--- config.mk ---
export PLATFORM = ihp-sg13g2
export DESIGN_NAME = instr_fetch_buffer_flat
export DESIGN_NICKNAME = d
export VERILOG_FILES = /design/src/rtl/instr_fetch_buffer_if.sv /design/src/rtl/instr_fetch_buffer.sv /design/src/flat_wrapper.sv
export SDC_FILE = /design/constraint.sdc
export NUM_CORES = 1
export LEC_CHECK = 0
export ABC_AREA = 1
export BUFFER_PORTS_ARGS = -buffer_cell sg13g2_buf_2
export CAP_MARGIN = 30
export CORE_ASPECT_RATIO = 1.4
export CORE_MARGIN = 18
export CORE_UTILIZATION = 50
export DETAILED_ROUTE_END_ITERATION = 10
export HOLD_SLACK_MARGIN = 0.1
export PLACE_DENSITY = 0.71
export SLEW_MARGIN = 20
export SYNTH_ARGS = -nofsm -noshare
export SYNTH_HDL_FRONTEND = slang
export SYNTH_SLANG_ARGS = --single-unit
--- constraint.sdc ---
create_clock -name clk -period 3.35 [get_ports clk]
set_input_delay 0.67 -clock clk [delete_from_list [all_inputs] [get_ports clk]]
set_output_delay 0.67 -clock clk [all_outputs]
set_load 0.01 [all_outputs]
--- src/rtl/instr_fetch_buffer_if.sv ---
// Bus bundle for instr_fetch_buffer.
//   mem_*  : req/ack fetch channel to the instruction memory
//   inst_* : valid/ready delivery channel to the core
// master : the fetch buffer side (drives mem_req/mem_addr and the inst_* payload)
// slave  : the environment side (memory + core)
interface instr_fetch_buffer_if;
  logic        mem_req;
  logic [31:0] mem_addr;
  logic        mem_ack;
  logic [31:0] mem_rdata;
  logic        inst_valid;
  logic [31:0] inst_pc;
  logic [31:0] inst_data;
  logic        inst_ready;

  modport master (
    output mem_req, mem_addr, inst_valid, inst_pc, inst_data,
    input  mem_ack, mem_rdata, inst_ready
  );

  modport slave (
    input  mem_req, mem_addr, inst_valid, inst_pc, inst_data,
    output mem_ack, mem_rdata, inst_ready
  );
endinterface

--- src/rtl/instr_fetch_buffer.sv ---
// Instruction fetch stage with prefetch FIFO in front of the RV32I core.
// Issues sequential word fetches over a req/ack handshake, buffers
// {pc, instruction} pairs in a DEPTH-entry circular FIFO and hands them to
// the core over valid/ready. A redirect flushes the buffer and restarts at
// redirect_pc; a request that is still unacked at that moment is completed
// and its data dropped before the new address is issued.
// Ports:
//   clk, rst_n   : clock, asynchronous active-low reset
//   bus          : mem_req/mem_addr/mem_ack/mem_rdata and
//                  inst_valid/inst_pc/inst_data/inst_ready (master side)
//   redirect     : flush and restart at redirect_pc (bits [1:0] ignored)
//   count        : number of occupied FIFO entries, 0..DEPTH
module instr_fetch_buffer #(
  parameter int unsigned DEPTH    = 4,
  parameter logic [31:0] RESET_PC = 32'h0000_0000
) (
  input  logic                     clk,
  input  logic                     rst_n,
  instr_fetch_buffer_if.master     bus,
  input  logic                     redirect,
  input  logic [31:0]              redirect_pc,
  output logic [$clog2(DEPTH):0]   count
);

  localparam int unsigned PW = $clog2(DEPTH);
  localparam int unsigned CW = PW + 1;
  localparam logic [CW-1:0] DEPTH_C = CW'(DEPTH);

  localparam logic [1:0] IDLE    = 2'd0;
  localparam logic [1:0] REQ     = 2'd1;
  localparam logic [1:0] DISCARD = 2'd2;

  logic [1:0]    state, state_nx;
  logic [31:0]   addr_q, addr_nx;
  logic [31:0]   fpc, fpc_nx;
  logic [31:0]   pc_mem   [DEPTH];
  logic [31:0]   data_mem [DEPTH];
  logic [PW-1:0] rd_ptr, wr_ptr;
  logic [CW-1:0] count_q, count_nx;
  logic          push, pop;
  logic [31:0]   rpc;

  assign rpc = redirect_pc & 32'hFFFF_FFFC;

  assign bus.mem_req    = (state != IDLE);
  assign bus.mem_addr   = addr_q;
  assign bus.inst_valid = (count_q != '0);
  assign bus.inst_pc    = pc_mem[rd_ptr];
  assign bus.inst_data  = data_mem[rd_ptr];
  assign count          = count_q;

  // Redirect suppresses both pop and push: the flush wins.
  assign pop      = bus.inst_valid && bus.inst_ready && !redirect;
  assign push     = (state == REQ) && bus.mem_ack && !redirect;
  assign count_nx = count_q + CW'(push) - CW'(pop);

  always_comb begin
    state_nx = state;
    addr_nx  = addr_q;
    fpc_nx   = fpc;
    case (state)
      IDLE: begin
        if (redirect) begin
          state_nx = REQ;
          addr_nx  = rpc;
          fpc_nx   = rpc;
        end else if (count_nx < DEPTH_C) begin
          state_nx = REQ;
          addr_nx  = fpc;
        end
      end
      REQ: begin
        if (bus.mem_ack) begin
          if (redirect) begin
            fpc_nx  = rpc;
            addr_nx = rpc;
          end else begin
            fpc_nx = fpc + 32'd4;
            // Only keep requesting when the next word is guaranteed a slot.
            if (count_nx < DEPTH_C) addr_nx = fpc + 32'd4;
            else                    state_nx = IDLE;
          end
        end else if (redirect) begin
          // Request already on the bus: keep it stable and drop its data.
          fpc_nx   = rpc;
          state_nx = DISCARD;
        end
      end
      DISCARD: begin
        if (redirect) fpc_nx = rpc;
        if (bus.mem_ack) begin
          state_nx = REQ;
          addr_nx  = redirect ? rpc : fpc;
        end
      end
      default: state_nx = IDLE;
    endcase
  end

  always_ff @(posedge clk or negedge rst_n) begin
    if (!rst_n) begin
      state   <= IDLE;
      addr_q  <= RESET_PC;
      fpc     <= RESET_PC;
      rd_ptr  <= '0;
      wr_ptr  <= '0;
      count_q <= '0;
      for (int unsigned i = 0; i < DEPTH; i++) begin
        pc_mem[PW'(i)]   <= '0;
        data_mem[PW'(i)] <= '0;
      end
    end else begin
      state  <= state_nx;
      addr_q <= addr_nx;
      fpc    <= fpc_nx;
      if (redirect) begin
        rd_ptr  <= '0;
        wr_ptr  <= '0;
        count_q <= '0;
      end else begin
        if (push) begin
          pc_mem[wr_ptr]   <= fpc;
          data_mem[wr_ptr] <= bus.mem_rdata;
          wr_ptr           <= wr_ptr + 1'b1;
        end
        if (pop) rd_ptr <= rd_ptr + 1'b1;
        count_q <= count_nx;
      end
    end
  end

endmodule

--- src/flat_wrapper.sv ---
// flat-port wrapper written by rule: the top's interface ports become plain ports
module instr_fetch_buffer_flat 
#(
  parameter int unsigned DEPTH    = 4,
  parameter logic [31:0] RESET_PC = 32'h0000_0000
)
  (clk, rst_n, redirect, redirect_pc, count, bus_mem_req, bus_mem_addr, bus_inst_valid, bus_inst_pc, bus_inst_data, bus_mem_ack, bus_mem_rdata, bus_inst_ready);
  instr_fetch_buffer_if bus_i ();
  input  logic clk;
  input  logic rst_n;
  input  logic redirect;
  input  logic [31:0] redirect_pc;
  output logic [$clog2(DEPTH):0] count;
  output wire logic [$bits(bus_i.mem_req)-1:0] bus_mem_req;
  output wire logic [$bits(bus_i.mem_addr)-1:0] bus_mem_addr;
  output wire logic [$bits(bus_i.inst_valid)-1:0] bus_inst_valid;
  output wire logic [$bits(bus_i.inst_pc)-1:0] bus_inst_pc;
  output wire logic [$bits(bus_i.inst_data)-1:0] bus_inst_data;
  input wire logic [$bits(bus_i.mem_ack)-1:0] bus_mem_ack;
  input wire logic [$bits(bus_i.mem_rdata)-1:0] bus_mem_rdata;
  input wire logic [$bits(bus_i.inst_ready)-1:0] bus_inst_ready;
  assign bus_mem_req = bus_i.mem_req;
  assign bus_mem_addr = bus_i.mem_addr;
  assign bus_inst_valid = bus_i.inst_valid;
  assign bus_inst_pc = bus_i.inst_pc;
  assign bus_inst_data = bus_i.inst_data;
  assign bus_i.mem_ack = bus_mem_ack;
  assign bus_i.mem_rdata = bus_mem_rdata;
  assign bus_i.inst_ready = bus_inst_ready;
  instr_fetch_buffer #(.DEPTH(DEPTH), .RESET_PC(RESET_PC)) u_core (.clk(clk), .rst_n(rst_n), .bus(bus_i), .redirect(redirect), .redirect_pc(redirect_pc), .count(count));
endmodule
==> results.md <==
- Detailed Routing Iterations Pass 1: 5
- Static leakage: 1700 nW
- Crit share post-route: 75.8%
- Crit-path max FO: 8
- Num Clock Sinks: 329
- Worst Clk Skew: 0.00624 ns
- Routed vias/inst: 6.44
- WP data arrival: 1.87 ns
- RSZ-0062 raised after global routing: false
- Worst hold path type: reg2reg
- Wirelength per Cell: 27.0 um
- Cell area after layout: 33,800 um2
- Final Hold Fails: 0
- Tightest Pin Transition: 0.745 ns
- Fillers: 3,037
- CTS tree: built
- Worst path slowest cell: buf_1
- Max Slew Vio Count: 0
- Root Buffer: buf_16
- Yosys reg bits: 329
- Post-DRT Antenna Nets: 0
- Synth Net Count: 1,944
- Rel. slew slack: 70.3%
- Sum Neg Setup Slack: 0 ns
- Initial DRC Count: 799
- Fmax: 394 MHz
- DRC Markers: 0
- ANT cells: 0
- P per Cell Area: 436 nW/um2
- Layout area overhead: 16.7%
- Post CTS Setup Buffer Count: 0
- Final setup vio count: 0
- Area of the multi-input gates: 10,900 um2
- Clock network power share: 25.2%
- Total GRT Usage: 10.2%
- WP data required: 2.68 ns
- Synth Instances: 1,875
- Gp weighted congestion: 0.509
- Sequential area share after synthesis: 55.6%
- Status: finished, final reports clean
- Peak per-stage delay on the critical path: 0.24 ns
- VDD IR-drop max: 16.6 mV
- Pint: 0.0109 W
- Antenna violations before repair: 0
- # hold bufs at CTS: 0
- Critical path class: reg2out
- Net Switching: 0.00383 W
- Fin util: 58.7%
- Port bufs: 167
- Dpl cell area: 31,200 um2
- I/O pin total: 170
- Final HPWL DP: 45,600 um
- Sequential share of power: 51.5%
- Starting density of the core: 50.3%
- Post-CTS sizing: 0
- Share of layout cells above drive strength 1: 12.1%
- Sw Share: 26.0%
- First-pass GRT wire length: 93,800 um
- Total of max-cap violations: 0
- GR Util Metal2: 25.7%
- Gate power share: 23.3%
- Width of the chip: 239 um
- Worst path most repeated cell: buf_1
- Library cells used by synthesis: 32
- DR vias: 14,275
- Bufs on Longest Clock Path: 3
- Placed cells: 2,157
- Final WL: 59,800 um
- Synth warnings: 1
- CTS Buf Count: 51
- Vias in the first global route: 14,316
- Most Crowded Layer GR: Metal2
- Metal4 Track Usage GR: 0.395%
- Core Area: 57,600 um2
- Tapcell count: 0
- GRT Metal3 Usage: 15.8%
- Min Tclk post-route: 2.54 ns
- Fin nets: 2,279
- Seq. cell area: 16,100 um2
- CP Cell Sequence: buf_1 -> buf_1 -> buf_1 -> buf_1 -> buf_1 -> a21oi_1 -> a22oi_1 -> buf_2
- Worst-path clk slew: 0.02 ns
- Ys flop type: dfrbpq_1
- Crit start category: flip-flop
- Max-fanout violation count: 0
- Element type at the critical path end: output pin
- Num rows: 75
- Largest net degree at the start of global routing: 9
- Skew-Pair Late Insertion Delay: 0.28 ns
- Avg Cell Area, Syn: 15.5 um2
- Die Y: 321 um
- Final non-filler cell total: 2,216
- Total global routing overflow: 0
- Die area: 76,800 um2
- Post-Syn Area: 29,000 um2
- # H-tree levels: 3
-- metal layers --
metal | routed length (um) | share of wire (%) | vias up
Metal5 | 24 | 0.040 | -
Metal4 | 2510 | 4.2 | 6
Metal3 | 26400 | 44 | 351
Metal2 | 30900 | 52 | 6704
Metal1 | - | - | 7214
-- cell usage after synthesis (2+ instances only) --
cell type,number,share of area [%]
nand2_1,509,13
o21ai_1,352,11
dfrbpq_1,329,56
a21oi_1,212,6.6
buf_1,123,3.1
inv_1,119,2.2
a22oi_1,73,2.7
nor2_1,39,0.98
nand3_1,23,0.72
nand2_2,14,0.53
nor3_1,13,0.41
nand2b_1,10,0.31
nor2_2,8,0.30
a21o_1,7,0.31
nor2b_1,7,0.22
buf_2,6,0.19
buf_16,4,0.63
inv_2,4,0.10
buf_4,3,0.15
buf_8,3,0.24
nand3b_1,3,0.13
nand4_1,3,0.11
mux2_1,2,0.13
-- metrics by stage --
stage / power (W) / setup slack (ns) / hold slack (ns)
after floorplan: 0.00978 / 1.53 / 0.268
final: 0.0148 / 0.812 / 0.285
after global routing: 0.0155 / 0.583 / 0.297
after global placement: 0.0110 / 0.774 / 0.278
after detailed placement: 0.0111 / 0.719 / 0.281
after CTS: 0.0148 / 0.773 / 0.289
-- power by group through the flow --
stage	registers, W	clock network, W	logic, W
final	0.00760	0.00371	0.00344
after global routing	0.00769	0.00389	0.00388
after CTS	0.00760	0.00375	0.00347
after floorplan	0.00754	0	0.00224
after global placement	0.00760	0	0.00336
after detailed placement	0.00763	0	0.00344
-- cells in the final DEF, fill, tap and decap left out --
master / netlist / routed
nor2b_1: 7 / 7
nand2b_1: 10 / 10
nor4_1: 1 / 1
nand3_1: 23 / 23
nand2_2: 14 / 14
nor4_2: 1 / 1
inv_8: 1 / 1
xnor2_1: 1 / 1
buf_4: 3 / 3
nand2_1: 509 / 509
mux2_1: 2 / 2
buf_1: 123 / 241
nor2_1: 39 / 39
a22oi_1: 73 / 73
buf_16: 4 / 58
a21oi_2: 1 / 1
nand3b_1: 3 / 3
a21oi_1: 212 / 212
nor3_1: 13 / 13
nor2b_2: 1 / 1
and2_1: 1 / 1
nand4_1: 3 / 3
buf_8: 3 / 3
and3_1: 1 / 1
nor2_2: 8 / 8
dfrbpq_1: 329 / 329
buf_2: 6 / 174
inv_2: 4 / 4
a21o_1: 7 / 7
xor2_1: 1 / 1
o21ai_1: 352 / 352
inv_1: 119 / 120
-- cell families after synthesis --
family	after synthesis	share of synthesized area, %
AND/OR/NAND/NOR	634	16.7
multiplexers	2	0.125
XOR/XNOR	2	0.100
flip-flops	329	55.6
buffers and inverters	263	6.69
AO/OA/AOI/OAI	645	20.8
-- state kept, by name, indices dropped and copies added (netlist names) --
signal / count
u_core.data_mem: 128
u_core.pc_mem: 128
u_core.bus.mem_addr: 32
u_core.fpc: 32
u_core.count: 3
u_core.rd_ptr: 2
u_core.state: 2
u_core.wr_ptr: 2
-- worst paths after layout --
check	start	endpoint	slack (ns)	depth (start not counted)
worst max-delay path	u_core.rd_ptr[0]	bus_inst_data[10]	0.81	8
worst min-delay path	u_core.data_mem[123]	u_core.data_mem[123]	0.28	2
worst max register to register	u_core.state[0]	u_core.data_mem[57]	1.25	10
worst min register to register	u_core.data_mem[123]	u_core.data_mem[123]	0.28	2
max in group asynchronous	rst_n	u_core.data_mem[108]	1.76	5
min in group asynchronous	rst_n	u_core.data_mem[23]	0.68	1
-- layout make-up --
type	instances	share of cell area [%]
flip-flops and latches	329	47.7
multi-input cells	1283	32.3
repair buffers	421	10.2
clock buffers	58	7.78
inverters	124	2.06
clock inverters	1	0.0161
-- critical path: cells and delay by family (launching register included) --
family / cells / cell delay (ns)
compound gates: 2 / 0.22
buf+inv: 6 / 1.20
flops: 1 / 0.18
Note: power is estimated with default switching activity, not from simulation.
